$ cat src/rtl/control_unit_pkg.sv
`default_nettype none
// ============================================================================
// Module   : control_unit_pkg
// Purpose  : Shared definitions for the multicycle control unit. Holds the
//            FSM state encoding, the instruction class codes, the IR field
//            bit positions and a small immediate sign-extension helper.
// Revision : 1.0 - initial release
// ============================================================================
package control_unit_pkg;

    typedef enum logic [2:0] {
        ST_FETCH  = 3'd0,
        ST_DECODE = 3'd1,
        ST_EXEC   = 3'd2,
        ST_MEM    = 3'd3,
        ST_WB     = 3'd4,
        ST_HALT   = 3'd5
    } state_t;

    typedef enum logic [1:0] {
        CLS_ALU  = 2'b00,
        CLS_LD   = 2'b01,
        CLS_JMP  = 2'b10,
        CLS_HALT = 2'b11
    } instr_class_t;

    // Class field, common to every instruction
    localparam int c_cls_hi    = 15;
    localparam int c_cls_lo    = 14;
    // ALU fields
    localparam int c_op_hi     = 13;
    localparam int c_op_lo     = 11;
    localparam int c_ri        = 10;
    localparam int c_alu_rd_hi = 9;
    localparam int c_alu_rd_lo = 7;
    localparam int c_ra_hi     = 6;
    localparam int c_ra_lo     = 4;
    localparam int c_rb_hi     = 3;
    localparam int c_rb_lo     = 1;
    localparam int c_imm_hi    = 3;
    localparam int c_imm_lo    = 0;
    // LD fields (address field shared with the JMP target)
    localparam int c_ld_rd_hi  = 13;
    localparam int c_ld_rd_lo  = 11;
    localparam int c_addr_hi   = 10;
    localparam int c_addr_lo   = 0;
    // JMP condition bit
    localparam int c_cond      = 13;

    function automatic logic [15:0] sext4(input logic [3:0] v);
        return {{12{v[3]}}, v};
    endfunction

endpackage
`default_nettype wire

$ cat src/rtl/control_unit_if.sv
`default_nettype none
// ============================================================================
// Module   : control_unit_if
// Purpose  : Memory request/acknowledge bus between the control unit and
//            instruction/data memory.
//   mem_req   : request, held until mem_ack
//   mem_addr  : word address (fetch or load)
//   mem_ack   : handshake, mem_rdata valid in the same cycle
//   mem_rdata : instruction or load data
//   master : control unit side   slave : memory side
// Revision : 1.0 - initial release
// ============================================================================
interface control_unit_if;
    logic        mem_req;
    logic [15:0] mem_addr;
    logic        mem_ack;
    logic [15:0] mem_rdata;

    modport master (output mem_req, output mem_addr, input mem_ack, input mem_rdata);
    modport slave  (input mem_req, input mem_addr, output mem_ack, output mem_rdata);
endinterface
`default_nettype wire

$ cat src/rtl/control_unit_ir_decode.sv
`default_nettype none
// ============================================================================
// Module   : ir_decode
// Purpose  : Purely combinational split of the instruction register into
//            class, ALU/register selects, load address, jump target/condition
//            and the sign-extended immediate.
//   i_ir        : instruction register
//   o_cls       : instruction class
//   o_codeop/o_ri/o_ra/o_rb/o_rd : ALU and register-file selects
//   o_ld_addr   : zero-extended load address
//   o_target    : zero-extended jump target
//   o_cond      : jump is conditional on the compare flag
//   o_imm       : sign-extended instr[3:0]
// Revision : 1.0 - initial release
// ============================================================================
module ir_decode
    import control_unit_pkg::*;
(
    input  wire logic [15:0] i_ir,
    output instr_class_t     o_cls,
    output logic [2:0]       o_codeop,
    output logic             o_ri,
    output logic [2:0]       o_ra,
    output logic [2:0]       o_rb,
    output logic [2:0]       o_rd,
    output logic [15:0]      o_ld_addr,
    output logic [15:0]      o_target,
    output logic             o_cond,
    output logic [15:0]      o_imm
);
    assign o_cls     = instr_class_t'(i_ir[c_cls_hi:c_cls_lo]);
    assign o_codeop  = i_ir[c_op_hi:c_op_lo];
    assign o_ri      = i_ir[c_ri];
    assign o_ra      = i_ir[c_ra_hi:c_ra_lo];
    assign o_rb      = i_ir[c_rb_hi:c_rb_lo];
    // The destination lives in a different field for loads; selecting it
    // here lets the write-back use a single rd port for both classes.
    assign o_rd      = (o_cls == CLS_LD) ? i_ir[c_ld_rd_hi:c_ld_rd_lo]
                                         : i_ir[c_alu_rd_hi:c_alu_rd_lo];
    assign o_ld_addr = {5'd0, i_ir[c_addr_hi:c_addr_lo]};
    assign o_target  = {5'd0, i_ir[c_addr_hi:c_addr_lo]};
    assign o_cond    = i_ir[c_cond];
    assign o_imm     = sext4(i_ir[c_imm_hi:c_imm_lo]);
endmodule
`default_nettype wire

$ cat src/rtl/control_unit.sv
`default_nettype none
// ============================================================================
// Module   : control_unit
// Purpose  : Multicycle CPU control FSM (FETCH/DECODE/EXEC/MEM/WB/HALT).
//            Drives an external ALU and register file; owns pc, IR, the
//            result register and the compare flag.
//   clk, rst      : clock, synchronous active-high reset
//   mem_bus       : memory request/ack bus (master side)
//   alu_codeop/alu_ri, alu_r/alu_cmp : ALU control and result
//   rf_ra/rf_rb/rf_rd, rf_we, rf_wdata : register-file control
//   imm, pc, halted : immediate operand, program counter, halt status
// Revision : 1.0 - initial release
// ============================================================================
module control_unit
    import control_unit_pkg::*;
(
    input  wire logic        clk,
    input  wire logic        rst,
    control_unit_if.master   mem_bus,
    output logic [2:0]       alu_codeop,
    output logic             alu_ri,
    input  wire logic [15:0] alu_r,
    input  wire logic        alu_cmp,
    output logic [2:0]       rf_ra,
    output logic [2:0]       rf_rb,
    output logic [2:0]       rf_rd,
    output logic             rf_we,
    output logic [15:0]      rf_wdata,
    output logic [15:0]      imm,
    output logic [15:0]      pc,
    output logic             halted
);
    state_t       r_state, w_state_nxt;
    logic [15:0]  r_pc, w_pc_nxt;
    logic [15:0]  r_ir, w_ir_nxt;
    logic [15:0]  r_result, w_result_nxt;
    logic         r_cmp, w_cmp_nxt;

    logic         w_mem_req;
    logic [15:0]  w_mem_addr;
    logic         w_rf_we;
    logic         w_halted;

    instr_class_t w_cls;
    logic [15:0]  w_ld_addr;
    logic [15:0]  w_target;
    logic         w_cond;

    ir_decode u_ir_decode (
        .i_ir      (r_ir),
        .o_cls     (w_cls),
        .o_codeop  (alu_codeop),
        .o_ri      (alu_ri),
        .o_ra      (rf_ra),
        .o_rb      (rf_rb),
        .o_rd      (rf_rd),
        .o_ld_addr (w_ld_addr),
        .o_target  (w_target),
        .o_cond    (w_cond),
        .o_imm     (imm)
    );

    always_ff @(posedge clk) begin
        if (rst) begin
            r_state  <= ST_FETCH;
            r_pc     <= 16'h0000;
            r_ir     <= 16'h0000;
            r_result <= 16'h0000;
            r_cmp    <= 1'b0;
        end else begin
            r_state  <= w_state_nxt;
            r_pc     <= w_pc_nxt;
            r_ir     <= w_ir_nxt;
            r_result <= w_result_nxt;
            r_cmp    <= w_cmp_nxt;
        end
    end

    always_comb begin
        w_state_nxt  = r_state;
        w_pc_nxt     = r_pc;
        w_ir_nxt     = r_ir;
        w_result_nxt = r_result;
        w_cmp_nxt    = r_cmp;
        w_mem_req    = 1'b0;
        w_mem_addr   = r_pc;
        w_rf_we      = 1'b0;
        w_halted     = 1'b0;

        case (r_state)
            ST_FETCH: begin
                w_mem_req = 1'b1;
                if (mem_bus.mem_ack) begin
                    w_ir_nxt    = mem_bus.mem_rdata;
                    w_pc_nxt    = r_pc + 16'd1;
                    w_state_nxt = ST_DECODE;
                end
            end
            ST_DECODE: begin
                case (w_cls)
                    CLS_ALU: w_state_nxt = ST_EXEC;
                    CLS_LD:  w_state_nxt = ST_MEM;
                    CLS_JMP: begin
                        if (!w_cond || r_cmp) begin
                            w_pc_nxt = w_target;
                        end
                        w_state_nxt = ST_FETCH;
                    end
                    default: w_state_nxt = ST_HALT;
                endcase
            end
            ST_EXEC: begin
                w_result_nxt = alu_r;
                w_cmp_nxt    = alu_cmp;
                w_state_nxt  = ST_WB;
            end
            ST_MEM: begin
                w_mem_req  = 1'b1;
                w_mem_addr = w_ld_addr;
                if (mem_bus.mem_ack) begin
                    w_result_nxt = mem_bus.mem_rdata;
                    w_state_nxt  = ST_WB;
                end
            end
            ST_WB: begin
                w_rf_we     = 1'b1;
                w_state_nxt = ST_FETCH;
            end
            ST_HALT: begin
                w_halted = 1'b1;
            end
            default: begin
                w_state_nxt = ST_FETCH;
            end
        endcase
    end

    // The state register already reads FETCH during a held reset; masking
    // with rst keeps the reset cycle itself free of requests and strobes,
    // so the first real fetch lands in the cycle after rst drops.
    assign mem_bus.mem_req  = w_mem_req & ~rst;
    assign mem_bus.mem_addr = w_mem_addr;
    assign rf_we            = w_rf_we & ~rst;
    assign halted           = w_halted & ~rst;
    assign rf_wdata         = r_result;
    assign pc               = r_pc;

endmodule
`default_nettype wire
$ cat src/flat_wrapper.sv
// flat-port wrapper written by rule: the top's interface ports become plain ports
module control_unit_flat import control_unit_pkg::*;
  (clk, rst, alu_codeop, alu_ri, alu_r, alu_cmp, rf_ra, rf_rb, rf_rd, rf_we, rf_wdata, imm, pc, halted, mem_bus_mem_req, mem_bus_mem_addr, mem_bus_mem_ack, mem_bus_mem_rdata);
  control_unit_if mem_bus_i ();
  input  wire logic clk;
  input  wire logic rst;
  output logic [2:0] alu_codeop;
  output logic alu_ri;
  input  wire logic [15:0] alu_r;
  input  wire logic alu_cmp;
  output logic [2:0] rf_ra;
  output logic [2:0] rf_rb;
  output logic [2:0] rf_rd;
  output logic rf_we;
  output logic [15:0] rf_wdata;
  output logic [15:0] imm;
  output logic [15:0] pc;
  output logic halted;
  output wire logic [$bits(mem_bus_i.mem_req)-1:0] mem_bus_mem_req;
  output wire logic [$bits(mem_bus_i.mem_addr)-1:0] mem_bus_mem_addr;
  input wire logic [$bits(mem_bus_i.mem_ack)-1:0] mem_bus_mem_ack;
  input wire logic [$bits(mem_bus_i.mem_rdata)-1:0] mem_bus_mem_rdata;
  assign mem_bus_mem_req = mem_bus_i.mem_req;
  assign mem_bus_mem_addr = mem_bus_i.mem_addr;
  assign mem_bus_i.mem_ack = mem_bus_mem_ack;
  assign mem_bus_i.mem_rdata = mem_bus_mem_rdata;
  control_unit u_core (.clk(clk), .rst(rst), .mem_bus(mem_bus_i), .alu_codeop(alu_codeop), .alu_ri(alu_ri), .alu_r(alu_r), .alu_cmp(alu_cmp), .rf_ra(rf_ra), .rf_rb(rf_rb), .rf_rd(rf_rd), .rf_we(rf_we), .rf_wdata(rf_wdata), .imm(imm), .pc(pc), .halted(halted));
endmodule
$ cat config.mk
export PLATFORM = asap7
export DESIGN_NAME = control_unit_flat
export DESIGN_NICKNAME = d
export VERILOG_FILES = /design/src/rtl/control_unit_pkg.sv /design/src/rtl/control_unit_if.sv /design/src/rtl/control_unit_ir_decode.sv /design/src/rtl/control_unit.sv /design/src/flat_wrapper.sv
export SDC_FILE = /design/constraint.sdc
export NUM_CORES = 1
export LEC_CHECK = 0
export ABC_AREA = 1
export BUFFER_PORTS_ARGS = -buffer_cell BUFx2_ASAP7_75t_R
export CORE_MARGIN = 1
export CORE_UTILIZATION = 40
export CORNER = BC
export DETAILED_ROUTE_END_ITERATION = 16
export PLACE_DENSITY = 0.71
export SYNTH_ARGS = -nofsm -noshare
export SYNTH_HDL_FRONTEND = slang
export SYNTH_HIERARCHICAL = 1
export SYNTH_MINIMUM_KEEP_SIZE = 0
export SYNTH_SLANG_ARGS = --single-unit
$ cat constraint.sdc
# times in ps, capacitances in fF
create_clock -name clk -period 200 [get_ports clk]
set_clock_uncertainty 15 [all_clocks]
set_input_delay 0 -clock clk [delete_from_list [all_inputs] [get_ports clk]]
set_output_delay 0 -clock clk [all_outputs]
set_load 1 [all_outputs]
==> out/metrics.sh, run 1 <==
RUN_STATUS='finished, violations left'
FAILED_CHECKS='negative setup slack'
CLKSINKCOUNT=52
SYNTH_TOP_CELL_AREA_SHARE_PCT=27.7
GLOBALPLACE.CONGESTION=0.546
SYNTH_COMMONEST_CELLS='81 x BUFx2_ASAP7_75t_R, 64 x INVx1_ASAP7_75t_R, 52 x DFFHQNx1_ASAP7_75t_R'
TIMING.HOLD.WORST.CLASS='input pin to register'
SYNTH_COMPOUND_GATE_AREA_SHARE_PCT=28.8
TIMING.CRITICAL_PATH.ARRIVAL_PS=186
REPORT.FINAL.HOLD_VIOL_COUNT=0
ANTENNA-DIODE-COUNT=0
TRITONCTS_BUFFERS=5
WL_PER_CELL_UM=1.76
POWER.SHARE.CLOCK_PCT=18.1
RELSLEWSLACK_PCT=84.3
DESIGN.CORE.AREA_UM2=135
DIE_H_UM=13.7
YOSYS.AREA.TOP_TYPE='DFFHQNx1_ASAP7_75t_R'
FLOW.AREA_GROWTH_FROM_SYNTHESIS_PCT=35.8
P_LEAK_nW=49.9
DRT_ITER0_DRC=83
GRT_PASS1_WL_MM=2.27
GRT_PASS1_VIAS=4871
LAYOUT.CELL_AREA.NON_FILLER_UM2=74.3
SYNTHADDERAREAFRAC_PCT=0
FINAL_UTIL_PCT=54.9
XOR_AND_XNOR_FRACTION_OF_THE_MAPPED_NETLIST_AREA_PCT=0.879
NETS=750
GRT_MAX_DEGREE=33
YS_FF_LATCH=52
SEQUENTIALPOWERSHARE_PCT=33.9
MAX_CLK_RATE_GHz=4.98
NETLIST_AREA_UM2=54.7
SYNTHTOPCELLSBYAREA='DFFHQNx1_ASAP7_75t_R 28%, BUFx2_ASAP7_75t_R 11%, OA21x2_ASAP7_75t_R 7.5%'
COMB_POWER_SHARE_PCT=48.0
DETAIL-ROUTE-ANTENNA-NETS=0
SYNTHMOSTINSTANTIATEDCELL='BUFx2_ASAP7_75t_R'
FRACTION_OF_FINAL_LAYOUT_CELLS_WITH_DRIVE_STRENGTH_GREATER_THAN_1_PCT=53.8
LARGEST_FAMILY_OF_LOGIC_CELLS_BY_SYNTHESIZED_AREA='compound AO/OA/AOI/OAI gates'
CTS_TREE='built'
FINAL_CELL_COUNT_NO_FILL=801
POST-ROUTE-PERIOD-UTIL_PCT=100
YOSYS.AREA_SHARE.SIMPLE_PCT=24.7
MAX_TRANSITION_VIOLS_FINAL=0
P_INT_uW=983
YS_TYPES=25
DETAIL_ROUTE.DRC_VIOLATIONS=0
AVGVIACOUNTPERCELL=6.12
WORST-PATH-MAX-FANOUT=7
POWERDENSITY_nW_PER_UM2=20800
FINALCRITICALPERIOD_PS=201
FIRST_PASS_ITERS=4
SETUP-VIOLATIONS-FINAL=6
DETAILEDPLACE.WORSTSLACK_PS=2.58
SYNTHESIS.YOSYS.WARNINGS=34
CP_DATA_REQUIRED_TIME_PS=185
GRT_OVERFLOW=0
ROWS=43
DEEPEST_LEVEL_OF_THE_CTS_H_TREE=2
SYNTHARSTFLOPSHARE_PCT=0
SETUP_SLACK_PS=-0.680
CRITPATHLAUNCHTYPE='register'
CTS.PATH.MAX_BUFFERS=2
IO_PINS=116
SYN_AREA_PER_CELL_UM2=0.108
ROUTED_WIRELENGTH_MM=1.41
CHIPWIDTH_UM=13.7
RSZ_0062_RAISED_AFTER_GLOBAL_ROUTING='yes'
WORST_SLEW_PIN_TRAN_PS=50.4
GR-USAGE-ALL-LAYERS_PCT=9.03
HOLD_SLACK_PS=1.85
PLACE.PORT_BUFFERS=115
PLACE.DETAILED.INSTANCES=658
DIEAREA_UM2=188
DETAILROUTE.VIA_COUNT=4900
TIMING.CRITICAL_PATH.TO_TYPE='output port'
POWER.NET_SWITCHING_uW=559
CLOCK_TREE_ROOT_DRIVER_CELL='BUFx4_ASAP7_75t_R'
KIND_OF_CRITICAL_PATH='register to output port'
DETAILEDPLACEMENTHPWL_UM=957
YOSYS_MOST_USED_DFF='DFFHQNx1_ASAP7_75t_R'
SEQ_AREA_FRAC_SYNTH_PCT=27.7
CLK_PIN_SLEW_PS=25
DPL-INSTANCE-AREA_UM2=62.2
CAP_VIOLATIONS=0
P_SW_SHARE_PCT=36.3
CLOCK_LATENCY_PS=44
STARTING_DENSITY_OF_THE_CORE_PCT=40.4
POSTSYNTHCELLCOUNT=506
FILLER_CELL_COUNT=667
IR_DROP_mV=5.37
power by group through the flow:
stage | sequential (mW) | clock [mW] | combinational, mW
finish | 0.524 | 0.279 | 0.740
global route | 0.527 | 0.289 | 0.771
CTS | 0.523 | 0.280 | 0.718
detailed placement | 0.540 | 0 | 0.643
global placement | 0.539 | 0 | 0.638
floorplan | 0.538 | 0 | 0.533
cells in the final DEF (no fill, tap or decap):
cell	n
OA211x2_ASAP7_75t_R	18
BUFx4_ASAP7_75t_R	5
TIELOx1_ASAP7_75t_R	10
NAND3x1_ASAP7_75t_R	3
AND3x1_ASAP7_75t_R	33
AND2x2_ASAP7_75t_R	12
BUFx4f_ASAP7_75t_R	2
NAND2x1_ASAP7_75t_R	45
OA21x2_ASAP7_75t_R	40
DFFHQNx2_ASAP7_75t_R	1
INVx5_ASAP7_75t_R	2
INVx1_ASAP7_75t_R	59
INVx3_ASAP7_75t_R	3
AND2x4_ASAP7_75t_R	1
OAI21x1_ASAP7_75t_R	17
XOR2x2_ASAP7_75t_R	3
AO32x1_ASAP7_75t_R	1
AOI211x1_ASAP7_75t_R	3
INVx2_ASAP7_75t_R	6
AOI22x1_ASAP7_75t_R	6
DFFHQNx1_ASAP7_75t_R	51
BUFx24_ASAP7_75t_R	1
NOR2x2_ASAP7_75t_R	5
NOR2x1_ASAP7_75t_R	38
AOI21x1_ASAP7_75t_R	20
BUFx6f_ASAP7_75t_R	10
BUFx3_ASAP7_75t_R	44
NAND2x2_ASAP7_75t_R	7
AND4x1_ASAP7_75t_R	1
INVx4_ASAP7_75t_R	2
AO21x1_ASAP7_75t_R	43
BUFx2_ASAP7_75t_R	223
logic make-up (layout without fill, tap and decap cells):
group / count (synthesis) / after routing
buffers and inverters: 157 / 357
AO/OA/AOI/OAI: 148 / 148
AND/OR/NAND/NOR: 145 / 145
flip-flops: 52 / 52
XOR/XNOR: 3 / 3
other: 1 / 10
through the flow:
stage,setup TNS [ps],power (mW)
final,-3.34,1.54
after floorplan,-123,1.07
after CTS,0,1.52
after global routing,-112,1.59
after global placement,0,1.18
after detailed placement,0,1.18
registers in the layout, summed over array words and instances, names as in the netlist:
| signal | cells |
|---|---|
| u_core/pc | 16 |
| u_core/r_ir | 16 |
| u_core/rf_wdata | 16 |
| u_core/r_state | 3 |
| u_core/r_cmp | 1 |
worst max-delay path, stage by stage (launching register included):
cell                  delay [ps]
DFFHQNx1_ASAP7_75t_R          45
INVx2_ASAP7_75t_R             12
NOR2x2_ASAP7_75t_R            12
AND2x4_ASAP7_75t_R            19
INVx4_ASAP7_75t_R              8
BUFx6f_ASAP7_75t_R            14
AO21x1_ASAP7_75t_R            14
BUFx3_ASAP7_75t_R             12
metal layers:
metal | GRT usage, % | vias up | routed length (um)
M1 | - | 1980 | -
M2 | 18.4 | 2525 | 495
M3 | 19.6 | 315 | 722
M4 | 2.54 | 80 | 119
M5 | 3.11 | 0 | 69
M6 | 0 | 0 | 0
M7 | 0 | - | 0
area by class of cell:
type / instances / area, um2 / area share [%]
sequential: 52 / 15.2 / 20.4
inverter: 71 / 3.43 / 4.61
clock inverter: 1 / 0.102 / 0.137
tap: 86 / 2.51 / 3.37
clock buffer: 7 / 1.02 / 1.37
tie: 10 / 0.437 / 0.588
multi-input combinational: 296 / 29.9 / 40.3
timing repair buffer: 278 / 21.7 / 29.2
worst paths after layout:
path,slack (ps),cells after the start,end,start
worst max-delay path,-0.7,7,mem_bus_mem_addr[15],u_core/r_state[2]$_SDFFE_PP0P_
worst min-delay path,2,6,u_core/rf_wdata[3]$_SDFFE_PP0P_,alu_r[3]
worst max register to register,3,9,u_core/rf_wdata[14]$_SDFFE_PP0P_,u_core/r_state[2]$_SDFFE_PP0P_
worst min register to register,28,1,u_core/pc[2]$_SDFFE_PP0P_,u_core/pc[2]$_SDFFE_PP0P_
repair_timing:
action,4_1_cts,5_1_grt
pin swaps,1,6
resized for setup,14,27
endpoints found under the setup margin,16,29
gates cloned,2,0
setup buffers,8,2
hold endpoints to repair,52,0
hold buffers,123,0
(Power assumes the default switching activity.)
==> run 2: changes to the inputs <==
Settings changed: SETUP_SLACK_MARGIN set to 30.0.
==> run 2 against run 1 <==
Effect of this change: the flow still finishes with violations (negative setup slack); maximum frequency fell by 2.9%; design area rose by 8.6%; sequential power rose by 1%; worst setup slack got worse by 6.1 ps; wire length rose by 13%; final cell count rose by 4.0%; clock power fell by 9.0%; die area did not move; sequential share of layout area fell by 1.6 points; critical endpoint is now u_core/pc[1]$_SDFFE_PP0P_; largest cell class unchanged.
==> out/metrics.sh, run 2 (synthesized netlist as in run 1, its figures left out) <==
WL_PER_CELL_UM=1.91  # +8.7%
MOSTFREQUENTLAYOUTCELLS='221 x BUFx2_ASAP7_75t_R, 57 x INVx1_ASAP7_75t_R, 51 x BUFx3_ASAP7_75t_R'
WORST-PATH-MAX-FANOUT=5  # -2
GLOBALPLACE.CONGESTION=0.545  # about the same
M2_USAGE_PCT=19.3  # +0.89 points
CLOCK_TREE_ROOT_DRIVER_CELL='BUFx4_ASAP7_75t_R'
HOLD_SLACK_PS=0.979  # -0.866 ps
GRT_MAX_USAGE_LAYER='M3'
DIE_H_UM=13.7  # unchanged
DPL-INSTANCE-AREA_UM2=62.0  # -0.47%
GRT_PASS1_VIAS=5030  # +3.3%
IO_PINS=116  # unchanged
GRT_PASS1_WL_MM=2.43  # +7.2%
REPORT.FINAL.HOLD_VIOL_COUNT=0  # unchanged
DESIGN.CORE.AREA_UM2=135  # unchanged
DETAILEDPLACE.WORSTSLACK_PS=6.42  # +3.83 ps
TIMING.CRITICAL_PATH.TO_TYPE='register'
MAX_CLK_RATE_GHz=4.84  # -2.9%
DEEPEST_LEVEL_OF_THE_CTS_H_TREE=2  # unchanged
TIMING.SETUP.TNS_PS=-79.7  # -76.4 ps
FAILED_CHECKS='negative setup slack'
CAP_VIOLATIONS=0  # unchanged
IR_DROP_mV=6.91  # +29%
FINAL_COMMON_CELL='BUFx2_ASAP7_75t_R'
GRT.M3_USAGE_PCT=22.0  # +2.4 points
ROUTED_WIRELENGTH_MM=1.59  # +13%
CP_DATA_REQUIRED_TIME_PS=223  # +38 ps
CTS.PATH.MAX_BUFFERS=2  # unchanged
DETAIL-ROUTE-ANTENNA-NETS=0  # unchanged
LAYOUT.CELL_AREA.NON_FILLER_UM2=80.7  # +8.6%
FINAL_UTIL_PCT=59.6  # +4.7 points
FLOW.AREA_GROWTH_FROM_SYNTHESIS_PCT=47.5
RSZ_0062_RAISED_AFTER_GLOBAL_ROUTING='yes'
P_LEAK_nW=56.7  # +13%
DIEAREA_UM2=188  # unchanged
DRT_ITER0_DRC=59  # -29%
CLKSINKCOUNT=52  # unchanged
FIN_TOTAL_PWR_mW=1.68  # +8.7%
KIND_OF_CRITICAL_PATH='register to register'
AVGVIACOUNTPERCELL=6.19  # +1.1%
TRITONCTS_BUFFERS=5  # unchanged
FINALCRITICALPERIOD_PS=207  # +6.06 ps
DETAIL_ROUTE.DRC_VIOLATIONS=0  # unchanged
CLK_PIN_SLEW_PS=24  # about the same
CLOCK_LATENCY_PS=46  # about the same
PLACE.PORT_BUFFERS=115  # unchanged
FINAL_CELL_COUNT_NO_FILL=833  # +4.0%
MAX_TRANSITION_VIOLS_FINAL=0  # unchanged
REG2REG_SETUP_SLACK_PS=-7  # -10 ps
TIMING.CRITICAL_PATH.ARRIVAL_PS=230  # +44 ps
FIRST_PASS_ITERS=4  # unchanged
DETAILEDPLACEMENTHPWL_UM=938  # -2.0%
GR-USAGE-ALL-LAYERS_PCT=9.81  # +0.77 points
GRT_MAX_DEGREE=31  # -6.1%
FRACTION_OF_FINAL_LAYOUT_CELLS_WITH_DRIVE_STRENGTH_GREATER_THAN_1_PCT=60.2  # +6.4 points
POST-ROUTE-PERIOD-UTIL_PCT=103  # +3.0 points
SETUP-VIOLATIONS-FINAL=24  # +18
SETUP_SLACK_PS=-6.74  # -6.06 ps
GR-USAGE-M4_PCT=3.02  # +0.48 points
RELSLEWSLACK_PCT=84.3  # about the same
ANTENNA-DIODE-COUNT=0  # unchanged
ROWS=43  # unchanged
PLACE.DETAILED.INSTANCES=652  # -0.91%
CHIPWIDTH_UM=13.7  # unchanged
STARTING_DENSITY_OF_THE_CORE_PCT=40.4  # unchanged
RUN_STATUS='finished, violations left'
CRITPATHLAUNCHTYPE='register'
CTS_TREE='built'
WORST_SLEW_PIN_TRAN_PS=50.3  # -0.0458 ps
TIMING.HOLD.WORST.CLASS='input pin to register'
NETS=782  # +4.3%
FILLER_CELL_COUNT=629  # -5.7%
POWERDENSITY_nW_PER_UM2=20800  # about the same
DETAILROUTE.VIA_COUNT=5153  # +5.2%
GRT_OVERFLOW=0  # unchanged
==> run 2: layout make-up <==
class / instances / area (um2) / share of cell area, %
flip-flops and latches: 52 / 15.2 / 18.8
clock inverters: 2 / 0.219 / 0.271
inverters: 71 / 3.59 / 4.44
well taps: 86 / 2.51 / 3.11
repair inverters: 6 / 0.481 / 0.596
multi-input cells: 296 / 32.0 / 39.6
clock buffers: 6 / 0.744 / 0.921
repair buffers: 304 / 25.6 / 31.7
tie cells: 10 / 0.437 / 0.542
==> run 2: path summary, 6_finish.rpt <==
| kind | start | endpoint | cells after the start |
|---|---|---|---|
| setup / recovery | u_core/r_state[0]$_SDFFE_PP0P_ | u_core/pc[1]$_SDFFE_PP0P_ | 8 |
| hold / removal | alu_r[12] | u_core/rf_wdata[12]$_SDFFE_PP0P_ | 6 |
| setup reg to reg | u_core/r_state[0]$_SDFFE_PP0P_ | u_core/pc[1]$_SDFFE_PP0P_ | 8 |
| hold reg to reg | u_core/pc[2]$_SDFFE_PP0P_ | u_core/pc[2]$_SDFFE_PP0P_ | 1 |
==> run 2: power by group <==
group / total (mW) / switching, mW / internal, mW / leakage [nW]
Clock: 0.254 / 0.150 / 0.104 / 0.788
Combinational: 0.894 / 0.441 / 0.453 / 47.3
Sequential: 0.529 / 0.0464 / 0.483 / 8.55
Total: 1.68 / 0.637 / 1.04 / 56.7
==> run 2: critical path: stages, from the launching register on <==
cell and delay, ps:
DFFHQNx2_ASAP7_75t_R 50, BUFx3_ASAP7_75t_R 18, BUFx6f_ASAP7_75t_R 13, NOR2x2_ASAP7_75t_R 15, NAND2x2_ASAP7_75t_R 12, NAND2x2_ASAP7_75t_R 24
INVx3_ASAP7_75t_R 18, OA21x2_ASAP7_75t_R 22, NOR2x1_ASAP7_75t_R 7
==> run 2: metal layers <==
layer,routed length [um],up-vias,share of wire [%]
M7,0,-,0
M6,0,0,0
M5,68,0,4.3
M4,155,86,9.8
M3,825,379,52
M2,539,2647,34
M1,-,2041,-
==> run 2: repair_timing <==
item | in CTS | in global routing
endpoints found under the setup margin | 70 | 80
hold endpoints to repair | 52 | 0
pin swaps | 30 | 31
hold buffers | 124 | 0
gates cloned | 11 | 3
resized for setup | 83 | 35
setup buffers | 24 | 11
